`config.mk`:
```
export PLATFORM = ihp-sg13g2
export DESIGN_NAME = agc_window_ctrl
export DESIGN_NICKNAME = d
export VERILOG_FILES = /design/src/rtl/agc_window_ctrl.sv
export SDC_FILE = /design/constraint.sdc
export NUM_CORES = 1
export LEC_CHECK = 0
export BUFFER_PORTS_ARGS = -buffer_cell sg13g2_buf_2
export CAP_MARGIN = 10
export CORE_ASPECT_RATIO = 1.1
export CORE_MARGIN = 25
export CORE_UTILIZATION = 53
export CTS_CLUSTER_SIZE = 4
export DETAILED_ROUTE_END_ITERATION = 7
export GPL_ROUTABILITY_DRIVEN = 0
export PLACE_DENSITY = 0.84
export SYNTH_ARGS = -nofsm -noshare
export SYNTH_HDL_FRONTEND = slang
export SYNTH_SLANG_ARGS = --single-unit
```
`constraint.sdc`:
```
create_clock -name clk_i -period 3.7 [get_ports clk_i]
set_clock_uncertainty 0.05 [all_clocks]
set_input_delay 0.74 -clock clk_i [delete_from_list [all_inputs] [get_ports clk_i]]
set_output_delay 0.74 -clock clk_i [all_outputs]
set_load 0.01 [all_outputs]
```
`src/rtl/agc_window_ctrl.sv`:
```
// One AGC measurement window: counts gt/lt threshold flags over period+1 clocks,
// then publishes the counts, their sum and their signed difference behind a valid/ack handshake.
module agc_window_ctrl #(
  parameter int CNT_BITS = 24
) (
  input  logic                clk_i,
  input  logic                rst_i,
  input  logic                gt_i,
  input  logic                lt_i,
  input  logic                start_i,
  input  logic [CNT_BITS-1:0] period_i,
  input  logic                ack_i,
  output logic                busy_o,
  output logic                valid_o,
  output logic [CNT_BITS-1:0] gt_cnt_o,
  output logic [CNT_BITS-1:0] lt_cnt_o,
  output logic [CNT_BITS:0]   sum_o,
  output logic [CNT_BITS:0]   diff_o,
  output logic                scale_en_o
);

  typedef enum logic [1:0] {IDLE, COUNT, CALC, DONE} state_t;

  state_t              state, state_nxt;
  logic                load;
  logic [CNT_BITS-1:0] win, gt_cnt, lt_cnt;

  always_comb begin
    state_nxt = state;
    load      = 1'b0;
    case (state)
      IDLE:  if (start_i) begin load = 1'b1; state_nxt = COUNT; end
      COUNT: if (win == '0) state_nxt = CALC;
      CALC:  state_nxt = DONE;
      DONE:  if (ack_i) begin
               if (start_i) begin load = 1'b1; state_nxt = COUNT; end
               else state_nxt = IDLE;
             end
      default: state_nxt = IDLE;
    endcase
  end

  // busy/valid registered from the next state so they line up with the state register
  always_ff @(posedge clk_i or posedge rst_i) begin
    if (rst_i) begin
      state   <= IDLE;
      busy_o  <= 1'b0;
      valid_o <= 1'b0;
    end else begin
      state   <= state_nxt;
      busy_o  <= (state_nxt != IDLE);
      valid_o <= (state_nxt == DONE);
    end
  end

  always_ff @(posedge clk_i or posedge rst_i) begin
    if (rst_i) begin
      win        <= '0;
      gt_cnt     <= '0;
      lt_cnt     <= '0;
      gt_cnt_o   <= '0;
      lt_cnt_o   <= '0;
      sum_o      <= '0;
      diff_o     <= '0;
      scale_en_o <= 1'b0;
    end else if (load) begin
      win    <= period_i;
      gt_cnt <= '0;
      lt_cnt <= '0;
    end else if (state == COUNT) begin
      if (win != '0) win <= win - CNT_BITS'(1);
      if (gt_i && gt_cnt != '1) gt_cnt <= gt_cnt + CNT_BITS'(1);
      if (lt_i && lt_cnt != '1) lt_cnt <= lt_cnt + CNT_BITS'(1);
    end else if (state == CALC) begin
      gt_cnt_o   <= gt_cnt;
      lt_cnt_o   <= lt_cnt;
      sum_o      <= {1'b0, gt_cnt} + {1'b0, lt_cnt};
      diff_o     <= {1'b0, gt_cnt} - {1'b0, lt_cnt};
      // sticky: the scaler stays enabled once any window has completed
      scale_en_o <= 1'b1;
    end
  end

endmodule

```
`ihp-sg13g2_excerpts/config.mk`:
```
# Excerpt of ihp-sg13g2/config.mk
# The design's config.mk overrides what is set with ?=.
export DONT_USE_CELLS += \
sg13g2_lgcp_1 \
sg13g2_sighold \
sg13g2_slgcp_1 \
sg13g2_dfrbp_2
export IO_PLACER_V ?= Metal2
export IO_PLACER_H ?= Metal3
export CORE_MARGIN ?= 17.5
export PLACE_DENSITY ?= 0.65
export MIN_ROUTING_LAYER    ?= Metal2
export MAX_ROUTING_LAYER    ?= Metal5
```
`ihp-sg13g2_excerpts/tech.lef`:
```
# Excerpt of ihp-sg13g2/lef/sg13g2_tech.lef
LAYER Metal2
  TYPE ROUTING ;
  DIRECTION VERTICAL ;
  PITCH 0.48 ;
  WIDTH 0.20 ;
END Metal2
LAYER Metal3
  TYPE ROUTING ;
  DIRECTION HORIZONTAL ;
  PITCH 0.42 ;
  WIDTH 0.20 ;
END Metal3
LAYER Metal4
  TYPE ROUTING ;
  DIRECTION VERTICAL ;
  PITCH 0.48 ;
  WIDTH 0.20 ;
END Metal4
LAYER Metal5
  TYPE ROUTING ;
  DIRECTION HORIZONTAL ;
  PITCH 0.42 ;
  WIDTH 0.20 ;
END Metal5
# Excerpt of ihp-sg13g2/lef/sg13g2_stdcell.lef
SITE CoreSite
  CLASS CORE ;
  SIZE 0.48 BY 3.78 ;
END CoreSite
```
`ihp-sg13g2_excerpts/setRC.tcl`:
```
# Excerpt of ihp-sg13g2/setRC.tcl
# Resistance in kohm and capacitance in pF, per um of wire. Final timing uses extracted values instead.
set_layer_rc -layer Metal2 -resistance 2.53519E-03 -capacitance 1.69121E-04
set_layer_rc -layer Metal3 -resistance 1.54329E-03 -capacitance 1.82832E-04
set_layer_rc -layer Metal4 -resistance 6.31424E-04 -capacitance 1.66454E-04
set_layer_rc -layer Metal5 -resistance 6.84051E-04 -capacitance 8.57431E-05
set_wire_rc -signal -resistance 2.07259E-03 -capacitance 1.73072E-04
set_wire_rc -clock -resistance 2.48603E-03 -capacitance 1.44812E-04
```
`ihp-sg13g2_excerpts/cells.lib`:
```
/* Excerpt of the cell library that the flow read, with its values unchanged. Cells: for some kinds
   of gate, the type with the most instances after synthesis of run 1. It also covers part of the
   worst setup path after synthesis of run 1. Delay tables are given for some arcs of that path, cut
   to the rows and columns near its slews and loads. Of an arc's conditions, only those that set its
   delay on the path are kept. Other cells, attributes and tables are omitted. */
/* ihp-sg13g2/lib/sg13g2_stdcell_typ_1p20V_25C.lib */
library (sg13g2_stdcell_typ_1p20V_25C) {
  delay_model : table_lookup;
  capacitive_load_unit (1,pf);
  leakage_power_unit : "1pW";
  time_unit : "1ns";
  voltage_unit : "1V";
  nom_temperature : 25;
  nom_voltage : 1.2;
  operating_conditions (sg13g2_stdcell_typ_1p20V_25C) {
    process : 1;
    temperature : 25;
    voltage : 1.2;
  }
  lu_table_template (TIMING_DELAY_7x7ds1) {
    variable_1 : input_net_transition;
    variable_2 : total_output_net_capacitance;
  }
  cell (sg13g2_a21oi_1) {
    area : 9.072;
    pin (Y) {
      direction : "output";
      function : "!((A1*A2)+B1)";
      timing () {
        related_pin : "B1";
        timing_sense : negative_unate;
        timing_type : combinational;
        when : "(A1 * !A2)";
        cell_rise (TIMING_DELAY_7x7ds1) {
          index_1 ("0.0186, 0.0966");
          index_2 ("0.001, 0.0234, 0.039");
          values ( \
            "0.0442518, 0.177882, 0.26846", \
            "0.0714742, 0.213119, 0.303945" \
          );
        }
      }
    }
    pin (A1) {
      direction : "input";
      capacitance : 0.00301392;
    }
    pin (A2) {
      direction : "input";
      capacitance : 0.00304949;
    }
    pin (B1) {
      direction : "input";
      capacitance : 0.00287829;
    }
  }
  cell (sg13g2_and2_1) {
    area : 9.072;
    pin (X) {
      direction : "output";
      function : "(A*B)";
      timing () {
        related_pin : "B";
        timing_sense : positive_unate;
        timing_type : combinational;
        cell_rise (TIMING_DELAY_7x7ds1) {
          index_1 ("0.0186, 0.0966, 0.174, 0.3294");
          index_2 ("0.001, 0.0234, 0.039");
          values ( \
            "0.0708644, 0.139707, 0.183297", \
            "0.101782, 0.171414, 0.21506", \
            "0.12286, 0.19369, 0.237393", \
            "0.153264, 0.226618, 0.270243" \
          );
        }
      }
    }
    pin (A) {
      direction : "input";
      capacitance : 0.00254256;
    }
    pin (B) {
      direction : "input";
      capacitance : 0.00253612;
    }
  }
  cell (sg13g2_buf_2) {
    area : 9.072;
    pin (X) {
      direction : "output";
      function : "A";
      timing () {
        related_pin : "A";
        timing_sense : positive_unate;
        timing_type : combinational;
        cell_fall (TIMING_DELAY_7x7ds1) {
          index_1 ("0.0186, 0.0966");
          index_2 ("0.001, 0.0468");
          values ( \
            "0.0610477, 0.122568", \
            "0.0973287, 0.160149" \
          );
        }
      }
    }
    pin (A) {
      direction : "input";
      capacitance : 0.00261926;
    }
  }
  cell (sg13g2_dfrbpq_1) {
    area : 48.9888;
    cell_leakage_power : 510.516;
    pin (Q) {
      direction : "output";
      function : "IQ";
    }
    pin (CLK) {
      direction : "input";
      capacitance : 0.00276968;
    }
    pin (D) {
      direction : "input";
      capacitance : 0.00141962;
    }
    pin (RESET_B) {
      direction : "input";
      capacitance : 0.00508666;
    }
    ff (IQ,IQN) {
      clear : "RESET_B'";
      clocked_on : "CLK";
      next_state : "D";
    }
  }
  cell (sg13g2_nand2_1) {
    area : 7.2576;
    cell_leakage_power : 81.2456;
    pin (Y) {
      direction : "output";
      function : "!(A*B)";
    }
    pin (A) {
      direction : "input";
      capacitance : 0.00288593;
    }
    pin (B) {
      direction : "input";
      capacitance : 0.00297812;
    }
  }
  cell (sg13g2_nand4_1) {
    area : 10.8864;
    pin (Y) {
      direction : "output";
      function : "!(A*B*C*D)";
      timing () {
        related_pin : "D";
        timing_sense : negative_unate;
        timing_type : combinational;
        cell_fall (TIMING_DELAY_7x7ds1) {
          index_1 ("0.0186, 0.0966, 0.174");
          index_2 ("0.001, 0.0234, 0.039");
          values ( \
            "0.0829563, 0.26089, 0.383439", \
            "0.108794, 0.289985, 0.412895", \
            "0.1265, 0.313436, 0.436884" \
          );
        }
      }
    }
    pin (A) {
      direction : "input";
      capacitance : 0.00287103;
    }
    pin (B) {
      direction : "input";
      capacitance : 0.00301034;
    }
    pin (C) {
      direction : "input";
      capacitance : 0.00302907;
    }
    pin (D) {
      direction : "input";
      capacitance : 0.00299934;
    }
  }
  cell (sg13g2_nor2_2) {
    area : 10.8864;
    pin (Y) {
      direction : "output";
      function : "!(A+B)";
      timing () {
        related_pin : "B";
        timing_sense : negative_unate;
        timing_type : combinational;
        cell_rise (TIMING_DELAY_7x7ds1) {
          index_1 ("0.0186, 0.0966");
          index_2 ("0.001, 0.0234, 0.039");
          values ( \
            "0.0310609, 0.0993172, 0.144975", \
            "0.0515849, 0.133242, 0.179925" \
          );
        }
      }
    }
    pin (A) {
      direction : "input";
      capacitance : 0.00580332;
    }
    pin (B) {
      direction : "input";
      capacitance : 0.00560432;
    }
  }
  cell (sg13g2_o21ai_1) {
    area : 9.072;
    cell_leakage_power : 126.64;
    pin (Y) {
      direction : "output";
      function : "!((A1+A2)*B1)";
    }
    pin (A1) {
      direction : "input";
      capacitance : 0.00337155;
    }
    pin (A2) {
      direction : "input";
      capacitance : 0.0033406;
    }
    pin (B1) {
      direction : "input";
      capacitance : 0.00320963;
    }
  }
}
```
The excerpt's cells in the synthesized netlist of run 1
Cells by type: dfrbpq_1 (number 174, area of all instances 8524.1 sq um); nand2_1 (number 134, area of all instances 972.5 sq um); o21ai_1 (number 129, area of all instances 1170.3 sq um); a21oi_1 (number 42, area of all instances 381.0 sq um); buf_2 (number 16, area of all instances 145.2 sq um); nand4_1 (number 15, area of all instances 163.3 sq um); and2_1 (number 12, area of all instances 108.9 sq um); nor2_2 (number 3, area of all instances 32.7 sq um); types not in the excerpt (28) (number 587, area of all instances 6232.0 sq um); all cells (number 1112, area of all instances 17729.9 sq um).

Cell delays on the worst setup path before layout of run 1
No wires, ideal clock.

Path type: input to register. Arrival at the input port: 0.7400 ns.

Arcs: nand2_1 (timing arc A->Y, transitions rise->fall, slew at the input 0.0000 ns, fanout 1, load capacitance 0.0028 pF, arc delay 0.0319 ns, arrival at the output 0.7719 ns); a21oi_1 (timing arc B1->Y, transitions fall->rise, slew at the input 0.0473 ns, fanout 4, load capacitance 0.0144 pF, arc delay 0.1362 ns, arrival at the output 0.9081 ns); nand4_1 (timing arc D->Y, transitions rise->fall, slew at the input 0.1471 ns, fanout 1, load capacitance 0.0026 pF, arc delay 0.1334 ns, arrival at the output 1.0415 ns); buf_2 (timing arc A->X, transitions fall->fall, slew at the input 0.0741 ns, fanout 6, load capacitance 0.0213 pF, arc delay 0.1145 ns, arrival at the output 1.1559 ns); nor2_2 (timing arc B->Y, transitions fall->rise, slew at the input 0.0464 ns, fanout 7, load capacitance 0.0233 pF, arc delay 0.1109 ns, arrival at the output 1.2669 ns); and2_1 (timing arc B->X, transitions rise->rise, slew at the input 0.1149 ns, fanout 1, load capacitance 0.0023 pF, arc delay 0.1108 ns, arrival at the output 1.3776 ns); buf_1 (timing arc A->X, transitions rise->rise, slew at the input 0.0260 ns, fanout 5, load capacitance 0.0176 pF, arc delay 0.1014 ns, arrival at the output 1.4791 ns); nand4_1 (timing arc D->Y, transitions rise->fall, slew at the input 0.0806 ns, fanout 1, load capacitance 0.0050 pF, arc delay 0.1362 ns, arrival at the output 1.6153 ns); xor2_1 (timing arc B->X, transitions fall->fall, slew at the input 0.1116 ns, fanout 1, load capacitance 0.0028 pF, arc delay 0.1215 ns, arrival at the output 1.7367 ns); nor2_1 (timing arc B->Y, transitions fall->rise, slew at the input 0.0549 ns, fanout 1, load capacitance 0.0014 pF, arc delay 0.0486 ns, arrival at the output 1.7854 ns).

Arrival time: 1.7854 ns. Data required time: 3.5278 ns. Path slack: 1.7424 ns.

==> results summary, run 1 <==
The flow ran to the end, but the final reports show violations. The checks that failed: fanout limit. The first detailed-routing pass ran for 5 iterations. The global-route congestion overflow total is 0. The violation count after the first detailed-routing iteration is 521. Once layout is done, the placed cells without fillers occupy 20360 µm². The share of total power in the clock network is 0.310.

CTS placed an instance of sg13g2_buf_8 at the clock tree root. The worst-case IR drop observed on VDD is 7.404 mV. The total power draw is between 6000 and 7000 µW. The die area came out at approximately 54000 µm². The delay of the slowest cell on the worst path came out at 230 ps.

The fraction of power spent switching nets is 0.2411. The fraction of the core area covered by cells at the end of the flow came out at 0.6200. In the routed design, unresolved DRC markers number 0. The critical path goes through buf_1 -> a22oi_1 -> o21ai_1 -> a21o_1 -> nand4_1 -> a21oi_2 -> nor4_1 -> nor4_1 -> nor3_2 -> o21ai_1 -> or3_1 -> a21oi_2 -> nand3b_1. The kind of capture point of the worst setup path is a register. The largest fanout on the critical path is 6. For the pin with the worst max-slew slack, the measured transition is 349.7 ps.

The chip height came out at approximately 240 µm. The number of rows in the core area is 50. The combined area of all synthesized cells came out at 17730 µm². TritonCTS built the clock tree. The relative area change from synthesis to final layout is 14.84%. The clock period minus worst slack came out at 2367 ps.

The highest clock rate came out at approximately 0.42 GHz. Tap insertion was completed with 0 tapcells. The setup path with the least slack is of type register to register. The buffer count from post-CTS setup fixing came out at 0. The final hold slack came out at 230.7 ps. The sequential area share after synthesis is 0.4808.

The detailed placement HPWL is 27220 µm. The number of global-route vias before repair came out at 8477. The routed design uses 1433 µm of Metal4 wire.

The share of total power in sequential cells came out at 0.492. The number of max-capacitance violations reported is 0. The total of flip-flops plus latches after synthesis came out at 174. The initial utilization of the core area, before any placement, comes to 0.5399. The endpoint arrival time on the critical path came out at 2580 ps. Counting the fill cells in the layout gives 1635.

The part of the power in combinational logic came out at 0.198. The total Metal3 wirelength after detailed routing came out at approximately 15000 µm. The internal portion of the total power is 4680 µW. After synthesis, the share of cell area in mux cells is 0.02763. In the global route stage, overall resource usage came out at 0.08640.

The clock latency on the worst-skew pair is 390 ps. The number of antenna violations at the first check in global routing came out at 0. After routing, the total negative slack on setup checks comes to 0 ps. The post-synthesis compound-gate area fraction came to 0.1221. The synthesized instance count came out at 1112. Measured along the x axis, the die boundary spans 224.4 µm. The wire length on Metal2 is 18480 µm. In the finished design, the share of the clock period the worst path needs comes to 0.6398. Summed over all nets, the switching power comes to ~1500 µW. The clock sink count is 174. The net count of the mapped netlist came out at 1142. The clock transition at the registers of the reported paths came out at 30 ps. The average instance in the mapped netlist occupies 15.94 µm². After detailed routing, the number of vias per cell comes to between 6 and 7. The post-cts resize count came out at 0. The share of cells above drive strength 1 came out at 0.1472. The leakage power is 0.9211 µW. The largest family of logic cells by synthesized area is simple AND/OR/NAND/NOR gates. The largest individual stage delay along the critical path comes from the cell sg13g2_nor4_1. The number of max-fanout violations in the final report came to 1. Leaving out fill and tap cells, the most frequent cell in the layout is sg13g2_dfrbpq_1. The final number of max-transition violations came out at 0. For this run, the number of Yosys warnings is 1. Port buffering added 130 buffers. The I/O pin count is about 130.

In this run the worst hold path is classified as register to register. The wire length after detailed routing came out at 35200 µm. The number of inserted diodes came out at 0.

In this run, distinct cell masters in the synthesized netlist total 36. The worst relative slew slack is 0.8605. Leaving out fill and tap cells, the most frequent cells in the layout are 174 x sg13g2_dfrbpq_1, 134 x sg13g2_nand2_1, 130 x sg13g2_buf_2. At the end of the flow, the number of nets in the layout was 1336.

CTS built an H-tree with a depth of 5. The total number of vias came out at 8365. The required time at the worst-slack endpoint is 3910 ps.

The maximum buffer depth of the clock tree is 3. Hold repair after CTS inserted 0 buffers. The number of failing hold endpoints at the final stage is 0. The cell area reported after detailed placement came out at 18780 µm². The TritonCTS buffer count came out at 49.

Setup repair after global routing left no endpoint under its margin. The largest net degree at the start of global routing came out at 17. After detailed routing, the average wire length per cell comes to 26.71 µm. The simple-gate share of the synthesized area is 0.2155. The core area came out at 32840 µm². The worst setup path is launched from a register. The first global-routing pass estimated 55470 µm of wire. Setup violations remaining at the end of the flow were counted as 0.

The share of the synthesized netlist area taken by xor and xnor gates came out at 0.08924. The remaining number of nets flagged by the antenna check after routing came out at 0. The power per standard cell area is approximately 300 nW/µm².
[flip-flops by register name, indices dropped and copies added, names as in the netlist]
name and count:
gt_cnt 24, lt_cnt_o 24, win 24, valid_o 1, scale_en_o 1, state 2, lt_cnt 24, gt_cnt_o 24
busy_o 1, sum_o 25, diff_o 24
[logic make-up after synthesis]
| family | after synthesis |
|---|---|
| XOR/XNOR | 109 |
| AND/OR/NAND/NOR | 446 |
| multiplexers | 27 |
| buffers and inverters | 138 |
| flip-flops | 174 |
| AO/OA/AOI/OAI | 218 |
[per-layer routing]
layer	vias up	global-route usage	share of wire
Metal5	-	0	0.00011
Metal4	2	0.006455	0.041
Metal3	242	0.1334	0.43
Metal2	3844	0.2156	0.52
Metal1	4277	-	-
[cell usage after synthesis]
cell type	n	share of area
sg13g2_nand4_1	15	0.0092
sg13g2_a221oi_1	15	0.012
sg13g2_and2_1	12	0.0061
sg13g2_a21oi_2	5	0.0041
sg13g2_a22oi_1	12	0.0073
sg13g2_nand3b_1	4	0.0029
sg13g2_a21o_1	14	0.010
sg13g2_dfrbpq_1	174	0.48
sg13g2_or3_1	8	0.0057
sg13g2_or4_1	5	0.0041
sg13g2_xor2_1	36	0.029
sg13g2_nor2_1	103	0.042
sg13g2_buf_4	9	0.0074
sg13g2_nor3_1	25	0.013
sg13g2_nand2b_1	30	0.015
sg13g2_a21o_2	1	0.00082
sg13g2_nor4_1	16	0.0098
sg13g2_nor2b_2	1	0.00072
sg13g2_and3_2	1	0.00072
sg13g2_o21ai_1	129	0.066
sg13g2_or2_1	13	0.0067
sg13g2_and4_1	6	0.0049
sg13g2_nand2_1	134	0.055
sg13g2_buf_2	16	0.0082
sg13g2_buf_8	8	0.011
sg13g2_nor2_2	3	0.0018
sg13g2_and3_1	5	0.0036
sg13g2_xnor2_1	73	0.060
sg13g2_nor3_2	2	0.0018
sg13g2_inv_2	1	0.00041
sg13g2_buf_1	61	0.025
sg13g2_a21oi_1	42	0.021
sg13g2_nand3_1	43	0.022
sg13g2_nor2b_1	20	0.010
sg13g2_inv_1	43	0.013
sg13g2_mux2_1	27	0.028
[cell type report]
cell class	count	area [µm²]	share of cell area
Inverter	44	243.1	0.01194
Timing Repair Buffer	237	1956	0.09606
Clock buffer	49	1504	0.07387
Sequential cell	174	8524	0.4186
Multi-Input combinational cell	800	8058	0.3957
Clock inverter	14	76.20	0.003743
[final timing paths]
kind                                             start                 endpoint  slack, ps  cells after the start
max in group asynchronous                        rst_i  gt_cnt_o[6]$_DFFE_PP0P_       2150                      6
worst max register to register   lt_cnt[1]$_DFFE_PP0P_    sum_o[23]$_DFFE_PP0P_       1330                     13
worst min register to register  scale_en_o$_DFFE_PP0P_   scale_en_o$_DFFE_PP0P_        230                      1
worst max-delay path             lt_cnt[1]$_DFFE_PP0P_    sum_o[23]$_DFFE_PP0P_       1330                     13
min in group asynchronous                        rst_i        valid_o$_DFF_PP0_        580                      2
worst min-delay path            scale_en_o$_DFFE_PP0P_   scale_en_o$_DFFE_PP0P_        230                      1
[worst max-delay path, delay by kind of cell, from the launching register on]
family | cells | cell delay (ps)
AND/OR/NAND/NOR | 6 | 930
AO/OA/AOI/OAI | 6 | 910
flip-flops | 1 | 220
buffers and inverters | 1 | 160
[power by group through the flow]
stage,combinational [µW],sequential (µW),clock [µW]
final,1220,3040,1910
after global routing,1360,3060,2020
after CTS,1220,3030,1930
after detailed placement,1200,3050,0
after global placement,1160,3040,0
after floorplan,988,3000,0
[metrics by stage]
stage          instances  worst slack, ps
5_1_grt             1318             1168
4_1_cts             1318             1339
3_3_place_gp        1255             1424
3_5_place_dp        1255             1337
6_report            1318             1333
2_1_floorplan       1112             1198
Note: power is estimated with default switching activity, not from simulation.
==> run 2, diff against run 1 <==
--- a/config.mk
+++ b/config.mk
@@ -5,11 +5,12 @@
 export SDC_FILE = /design/constraint.sdc
 export NUM_CORES = 1
 export LEC_CHECK = 0
+export ABC_AREA = 1
 export BUFFER_PORTS_ARGS = -buffer_cell sg13g2_buf_2
 export CAP_MARGIN = 10
 export CORE_ASPECT_RATIO = 1.1
 export CORE_MARGIN = 25
-export CORE_UTILIZATION = 53
+export CORE_UTILIZATION = 52
 export CTS_CLUSTER_SIZE = 4
 export DETAILED_ROUTE_END_ITERATION = 7
 export GPL_ROUTABILITY_DRIVEN = 0
==> constraint.sdc (replaced) <==
create_clock -name clk_i -period 2 [get_ports clk_i]
set_clock_uncertainty 0.05 [all_clocks]
set_input_delay 0.4 -clock clk_i [delete_from_list [all_inputs] [get_ports clk_i]]
set_output_delay 0.4 -clock clk_i [all_outputs]
set_load 0.01 [all_outputs]
==> run 2 against run 1 <==
  * The flow finishes with violations (fanout limit, setup timing)
  * Worst setup slack got worse by 2300 ps
  * Routed wire length up 42%
  * Clock-buffer cell count unchanged
  * Synthesized cell count up 4.6%
  * First-iteration DRC count increased by 96%
  * Combinational power grew to 4.2 times the previous value
  * Cell area up 17%
  * Largest cell class unchanged
==> results summary, run 2 <==
The count of cells along the worst register-to-register path is 24. The die is about 220 µm wide. At the pin with the least slew margin, the transition time is around 350 ps. The critical path runs through a total of 24 cells. In this run the clock root is driven by a sg13g2_buf_8. The largest fanout on the critical path is 3.

Counting every net in the synthesized netlist gives about 1200. The clock sink count came out at about 170. The number of antenna diodes in the final layout is 0. The quantity of hold-fixing buffers added after cts is 0. After detailed routing, the wire length on Metal2 is 24550 µm.

On the critical path, the stage with the largest delay is an instance of sg13g2_nand4_1. Across the VDD grid, the largest voltage drop is 9.260 mV. The total number of vias came out at 11010. The highest clock rate came out at 0.3402 GHz. The core region is 31380 µm². The synthesized area per cell came out at around 14 µm². Yosys instantiated no cell more often than sg13g2_nor2_1. The maximum buffer depth of the clock tree came out at 3. The clock latency on the worst-skew pair came out at 380 ps. For this configuration, the core starts out at a cell density of 0.5285. The sequential area share after synthesis came out at 0.5139. The global-route congestion overflow total is 0. The all-layer global routing usage came out at 0.1105. From synthesis to final layout, the design area changed by 44.11%.

In this run the vertical extent of the chip is 237.3 µm. The library cells used most frequently in the layout, excluding fill and tap cells, are 410 x sg13g2_buf_1, 170 x sg13g2_buf_2, 166 x sg13g2_dfrbpq_1. The worst setup path is launched from a register. The remaining number of nets flagged by the antenna check after routing came out at 0.

The worst relative slew slack is 0.8622. After clock tree synthesis, the clock-pin slew on the worst setup and hold paths is 30 ps. The die area is 52280 µm². The endpoint arrival time on the critical path came out at 3130 ps. In the detailed route, the total length drawn on Metal3 is 19210 µm. The most critical setup path has its startpoint at gt_cnt[3]$_DFFE_PP0P_. The synthesized instance count is between 1000 and 1500. After detailed routing, the number of vias per cell comes to 6.200. The number of global-route vias before repair is between 10000 and 15000.

The cell that appears most often on the critical path is sg13g2_nor2_2. Setup violations remaining at the end of the flow were counted as 103. The class of the worst hold path is input pin to register. The final reports fail on fanout limit, setup timing. sg13g2_dfrbpq_1 takes more of the synthesized area than any other cell. The startpoint of the most critical register-to-register path is gt_cnt[3]$_DFFE_PP0P_. The worst setup margin is -939.7 ps.

The iteration count of the initial detailed-routing pass came out at 5. The Metal4 wire length is 6238 µm. The critical path ends at gt_cnt[18]$_DFFE_PP0P_. For this run, the slowest stage of the critical path takes 270 ps.

In this run the critical register-to-register path is captured at gt_cnt[18]$_DFFE_PP0P_. The number of max-fanout violations in the final report is 1. The average routed wire per standard cell is 28.18 µm. The share of the synthesized area in the top cell type is 0.5139. The final number of max-transition violations was 0. The run finished, with violations left. The flip-flop count of the largest register after layout is 25. The largest register by flop count is sum_o.

The violation count after the first detailed-routing iteration came out at 1019. The number of failing hold endpoints at the final stage came out at 0. The total negative slack for setup checks is -64620 ps.

The number of buffer and inverter stages on the critical path came out at 4. Sorting the synthesized cells by how often they occur yields 226 x sg13g2_nor2_1, 174 x sg13g2_dfrbpq_1, 162 x sg13g2_nand2_1. The combined area of all synthesized cells came out at 16590 µm². The count of unique library cells instantiated by Yosys came out at 29.

TritonCTS built the clock tree. Among cell families on the critical path, the largest total delay comes from simple AND/OR/NAND/NOR gates. The number of max-capacitance violations reported came out at 0. The largest net degree at the start of global routing is 17. After layout, the minimum clock period comes to ~3000 ps. The fraction of the core area covered by cells at the end of the flow came out at 0.7617. The power per standard cell area came out at 618.4 nW/µm². The required time at the worst-slack endpoint is 2190 ps. For this design the static power due to leakage is 0.6912 µW.

The wire length after detailed routing came out at 50050 µm. The critical path is of the register to register type. The final worst-path cycle share came out at 1.470. Setup repair after global routing could not meet its margin everywhere. The H-tree generated during clock tree synthesis spans 5 levels.

The floorplan has 49 rows. The count of warnings emitted by yosys came out at 1. The well-tap cell count is 0. The number of antenna violations at the first check in global routing came out at 0. The count of buffers from port buffering came out at 130. The share of cells above drive strength 1 is 0.2872. For this run, design rule violations remaining after detail routing come to 0. The worst setup path is captured at a register. The total of flip-flops plus latches after synthesis came out at 174. The detailed placement HPWL is 28090 µm. The register-to-register setup slack is -940 ps. The library cell used most frequently in the layout, excluding fill and tap cells, is sg13g2_buf_1.

The critical path goes through buf_2 -> inv_4 -> nor4_2 -> nand4_1 -> nor4_2 -> nand4_1 -> nand3b_1 -> nor2_1 -> nand4_1 -> buf_2 -> nor2_2 -> nand4_1 -> o21ai_1 -> inv_2 -> nand3_1 -> nor2_2 -> nand2_2 -> nor2_2 -> nand2_2 -> nor2_2 -> nand2_2 -> nor2_2 -> nor2_2 -> nor3_1. Ranked by total cell area, the synthesized netlist is headed by sg13g2_dfrbpq_1 51%, sg13g2_nor2_1 9.9%, sg13g2_a21oi_1 7.1%, sg13g2_nand2_1 7.1%, sg13g2_inv_1 4.4%. The most frequently used flop master after synthesis is sg13g2_dfrbpq_1.

The I/O pin count came out at 131. Hold timing on the final database bottoms out at a slack of 149.0 ps. In this run, CTS created clock tree buffers numbering 49. The global-route wire length before repair came out at 66970 µm. At the end of the flow, the number of nets in the layout was 1794.
-- run 2: cell count changes after synthesis, sizes merged, moves of 15 or more --
cell	change
mux2	-27
nor3	+32
buf	-38
a21oi	+84
xnor2	-44
o21ai	-80
nor2b	-15
nor2	+133
inv	+97
nand2	+37
xor2	-31
-- run 2: cell families after synthesis --
family | share of synthesized area
simple gates | 0.2728
compound gates | 0.1087
xor+xnor | 0.02975
buf+inv | 0.07482
flops | 0.5139
-- run 2: per-stage QoR --
step,setup WS [ps],instances,total power (µW),instance area [µm²]
detailed placement,-713.4,1510,9560,19790
global route,-1128,1776,15390,23900
CTS,-668.6,1753,13780,23070
finish,-939.7,1776,14780,23900
floorplan,-470.2,1163,8030,17000
global placement,-616.7,1510,9452,19790
-- run 2: where the power goes --
part | switching (µW) | internal [µW]
Sequential | 318 | 5760
Clock | 1200 | 2400
Combinational | 2770 | 2330
-- run 2: tightest hold or removal path: stages --
cell and delay [ps]:
sg13g2_buf_2 60, sg13g2_inv_1 30, sg13g2_o21ai_1 50
-- run 2: area by class of cell --
| class | instances | area [µm²] |
|---|---|---|
| fillers | 1178 | 7479 |
| repair buffers | 606 | 5157 |
| inverters | 141 | 889.1 |
| clock inverters | 14 | 76.20 |
| clock buffers | 49 | 1504 |
| multi-input cells | 792 | 7740 |
| flip-flops and latches | 174 | 8539 |
-- run 2: worst min-delay path by stage --
stage,from,end,cells after the start
after floorplan,win[19]$_DFFE_PP0P_,win[19]$_DFFE_PP0P_,2
after global placement,scale_en_o$_DFFE_PP0P_,scale_en_o$_DFFE_PP0P_,1
after detailed placement,diff_o[1]$_DFFE_PP0P_,diff_o[1]$_DFFE_PP0P_,2
after CTS,period_i[23],win[23]$_DFFE_PP0P_,3
after global routing,period_i[23],win[23]$_DFFE_PP0P_,3
final,period_i[23],win[23]$_DFFE_PP0P_,3
-- run 2: per-layer routing --
metal   vias up  track usage  share of wire
Metal3      828       0.1550           0.38
Metal2     5079       0.2901           0.49
Metal5        -            0         0.0011
Metal4       17      0.01437           0.12
Metal1     5087            -              -
-- run 2: repair_timing --
| action | 4_1_cts | 5_1_grt |
|---|---|---|
| setup endpoints to repair | 95 | 102 |
| hold endpoints to repair | 0 | 0 |
| setup buffers | 185 | 47 |
| resized for setup | 70 | 149 |
| cloned | 0 | 0 |
| pin swaps | 35 | 70 |
==> run 3, diff against run 2 <==
--- a/config.mk
+++ b/config.mk
@@ -15,6 +15,8 @@
 export DETAILED_ROUTE_END_ITERATION = 7
 export GPL_ROUTABILITY_DRIVEN = 0
 export PLACE_DENSITY = 0.84
+export SETUP_SLACK_MARGIN = 0.05
+export SLEW_MARGIN = 15
 export SYNTH_ARGS = -nofsm -noshare
 export SYNTH_HDL_FRONTEND = slang
 export SYNTH_SLANG_ARGS = --single-unit
==> run 3 against run 2 <==
  * Critical path depth down 1
  * First-iteration DRC count shrank 14%
  * Sequential share of layout area up 0.45 points
  * The run still ends with fanout limit, setup timing unresolved
  * Global-route usage down 0.52 points
  * Maximum frequency fell by 0.59%
  * Cell count decreased by 0.56%
  * Power fell by 1.6%
  * Highest routed layer unchanged
  * Utilization fell by 0.94 points
==> results summary, run 3 (synthesis gave the netlist of run 2 again) <==
The quantity of hold-fixing buffers added after cts came out at 0. The critical path starts at gt_cnt[1]$_DFFE_PP0P_. The well-tap cell count came out at 0.

The core area came out at 31380 µm². The path class of the tightest hold or removal check is input pin to register. The global-route congestion overflow total came out at 0. The I/O pin count is 131. TritonCTS built the clock tree. The flip-flop count of the largest register after layout came out at 25.

From bottom edge to top edge, the die measures approximately 240 µm. The final worst-path cycle share came out at 1.479. The pre-antenna-repair detailed-routing pass consisted of 4 iterations.

Clock latency on the worst-skew pair, taken at its later pin, is about 400 ps. The final number of max-transition violations came out at 0. The endpoint arrival time on the critical path is about 3200 ps.

The die span in x is ~220 µm. The startpoint type of the worst setup path is a register. The clock period minus worst slack is approximately 3000 ps. The library cell used most frequently in the layout, excluding fill and tap cells, is sg13g2_buf_1. The H-tree generated during clock tree synthesis spans 5 levels. The flow ran to the end, but the final reports show violations. By startpoint and endpoint, the worst setup path is classified as register to register. The average routed wire per standard cell came out at 26.37 µm. The largest net degree at the start of global routing is 17.

Compared with the post-synthesis result, the final layout area differs by 42.33%. The TritonCTS buffer count is 49. The count of cells along the worst register-to-register path is 23. The leakage power came out at 0.7094 µW. The number of max-capacitance violations reported is 0. The all-layer global routing usage is 0.1053. The remaining number of nets flagged by the antenna check after routing came out at 0. The number of cells traversed by the worst hold path is 3.

The startpoint of the most critical register-to-register path is gt_cnt[1]$_DFFE_PP0P_. OpenSTA, run right after detailed placement, puts the worst setup slack at -773.9 ps. The number of global-route vias before repair is 9779. At the end of the flow the core is filled with cells to 0.7523.

After clock tree synthesis, the clock-pin slew on the worst setup and hold paths is 30 ps. The via count normalized by instance count came out at 6.097. The number of max-fanout violations in the final report is 1. The number of antenna violations at the first check in global routing is 0. The largest fanout on the critical path came out at 4.

The number of rows in the core area is 49. The clock drives ~170 sinks. Leaving out fill and tap cells, the most frequent cells in the layout are 412 x sg13g2_buf_1, 173 x sg13g2_nor2_1, 166 x sg13g2_dfrbpq_1. IR analysis of the VDD net gives a maximum drop of 15.31 mV. Based on the critical path, the design can be clocked at up to 0.3382 GHz. The required time at the worst-slack endpoint is 2200 ps. For this design the ratio of total power to cell area is 616.2 nW/µm². The violation count after the first detailed-routing iteration is 878. Input and output buffers added on the ports amount to 130. The tree is rooted in a sg13g2_buf_8. More flip-flops sit in one register than any other, and that register is sum_o. For this configuration, the core starts out at a cell density of 0.5285.

The count of nets after finishing is 1784. The worst relative slew slack is 0.8852. Wires add up to 46580 µm. The total number of vias came out at 10770. STA classifies the critical path endpoint as a register. The number of failing hold endpoints at the final stage was 0. The global-route wire length before repair came out at around 64000 µm. The share of cells above drive strength 1 came out at 0.2695. The die area is 52280 µm². The worst setup margin came out at -957.2 ps. The slew at the pin with the worst max-slew slack came out at 287.9 ps. The final reports fail on fanout limit, setup timing. The remaining routing DRC violations is 0. The maximum buffer depth of the clock tree came out at 3.

The count of endpoints failing setup in the final report came out at 102. The detailed placement HPWL is 28550 µm. The number of antenna diodes in the final layout is 0. Setup repair after global routing could not meet its margin everywhere.

In this run the most critical hold path is launched from period_i[23].
[run 3: changes by cell type in the layout (fill, tap and decap cells not counted), moves of 2 or more]
cell and change:
sg13g2_nor2_1 +8, sg13g2_buf_1 +2, sg13g2_nand2_1 +7, sg13g2_a21oi_1 +2, sg13g2_inv_4 -5, sg13g2_nor2_2 -8, sg13g2_buf_8 -7, sg13g2_nor3_1 +5
sg13g2_inv_2 +5, sg13g2_a21oi_2 -2, sg13g2_nand2_2 -7, sg13g2_buf_2 -5, sg13g2_nor3_2 -5
[run 3: layout make-up]
class                           instances  area (µm²)
Fill cell                            1170        7775
Inverter                              141       858.2
Multi-Input combinational cell        792        7640
Timing Repair Buffer                  596        4991
Clock inverter                         14       76.20
Clock buffer                           49        1504
Sequential cell                       174        8539
[run 3: worst paths after layout]
| check | endpoint | slack, ps |
|---|---|---|
| worst min register to register | scale_en_o$_DFFE_PP0P_ | 240 |
| worst max register to register | gt_cnt[9]$_DFFE_PP0P_ | -960 |
| worst min-delay path | win[23]$_DFFE_PP0P_ | 130 |
| max in group asynchronous | gt_cnt[7]$_DFFE_PP0P_ | 1040 |
| min in group asynchronous | gt_cnt[19]$_DFFE_PP0P_ | 350 |
| worst max-delay path | gt_cnt[9]$_DFFE_PP0P_ | -960 |
[run 3: what timing repair did]
item | in CTS | in global routing
setup endpoints to repair | 98 | 102
gates resized for setup | 49 | 108
setup buffers | 158 | 56
pin swaps | 41 | 61
[run 3: layer usage]
layer,track usage,wire [µm]
Metal5,0,69
Metal4,0.006161,4541
Metal3,0.1525,18170
Metal2,0.2778,23790
[run 3: power by group]
part	switching, µW	internal [µW]
Sequential	313	5760
Clock	1190	2400
Combinational	2610	2270
[run 3: per-stage QoR]
step | instances | TNS [ps] | power [µW] | cell area, µm² | hold WS (ps)
detailed placement | 1523 | -35500 | 9584 | 19910 | 234.1
floorplan | 1163 | -13580 | 8037 | 17030 | 216.0
global route | 1766 | -82580 | 15210 | 23610 | 24.28
global placement | 1523 | -26770 | 9455 | 19910 | 224.0
finish | 1766 | -65130 | 14550 | 23610 | 132.8
CTS | 1735 | -35330 | 13860 | 22790 | 140.2
[run 3: critical path: stages (launching register included)]
cell and delay [ps]:
sg13g2_dfrbpq_2 210, sg13g2_inv_4 30, sg13g2_buf_8 70, sg13g2_nor4_2 160, sg13g2_buf_2 120, sg13g2_nand4_1 150, sg13g2_nor4_2 160, sg13g2_nand4_1 170
sg13g2_nand3b_1 200, sg13g2_nor2_2 90, sg13g2_nand4_1 180, sg13g2_nor2_2 140, sg13g2_nand4_1 180, sg13g2_o21ai_1 250, sg13g2_inv_2 100, sg13g2_buf_2 100
sg13g2_nand2_2 60, sg13g2_nor2_2 50, sg13g2_nand2_2 40, sg13g2_nor2_2 60, sg13g2_inv_2 50, sg13g2_nor3_1 60, sg13g2_nor2_1 90, sg13g2_nor3_1 50
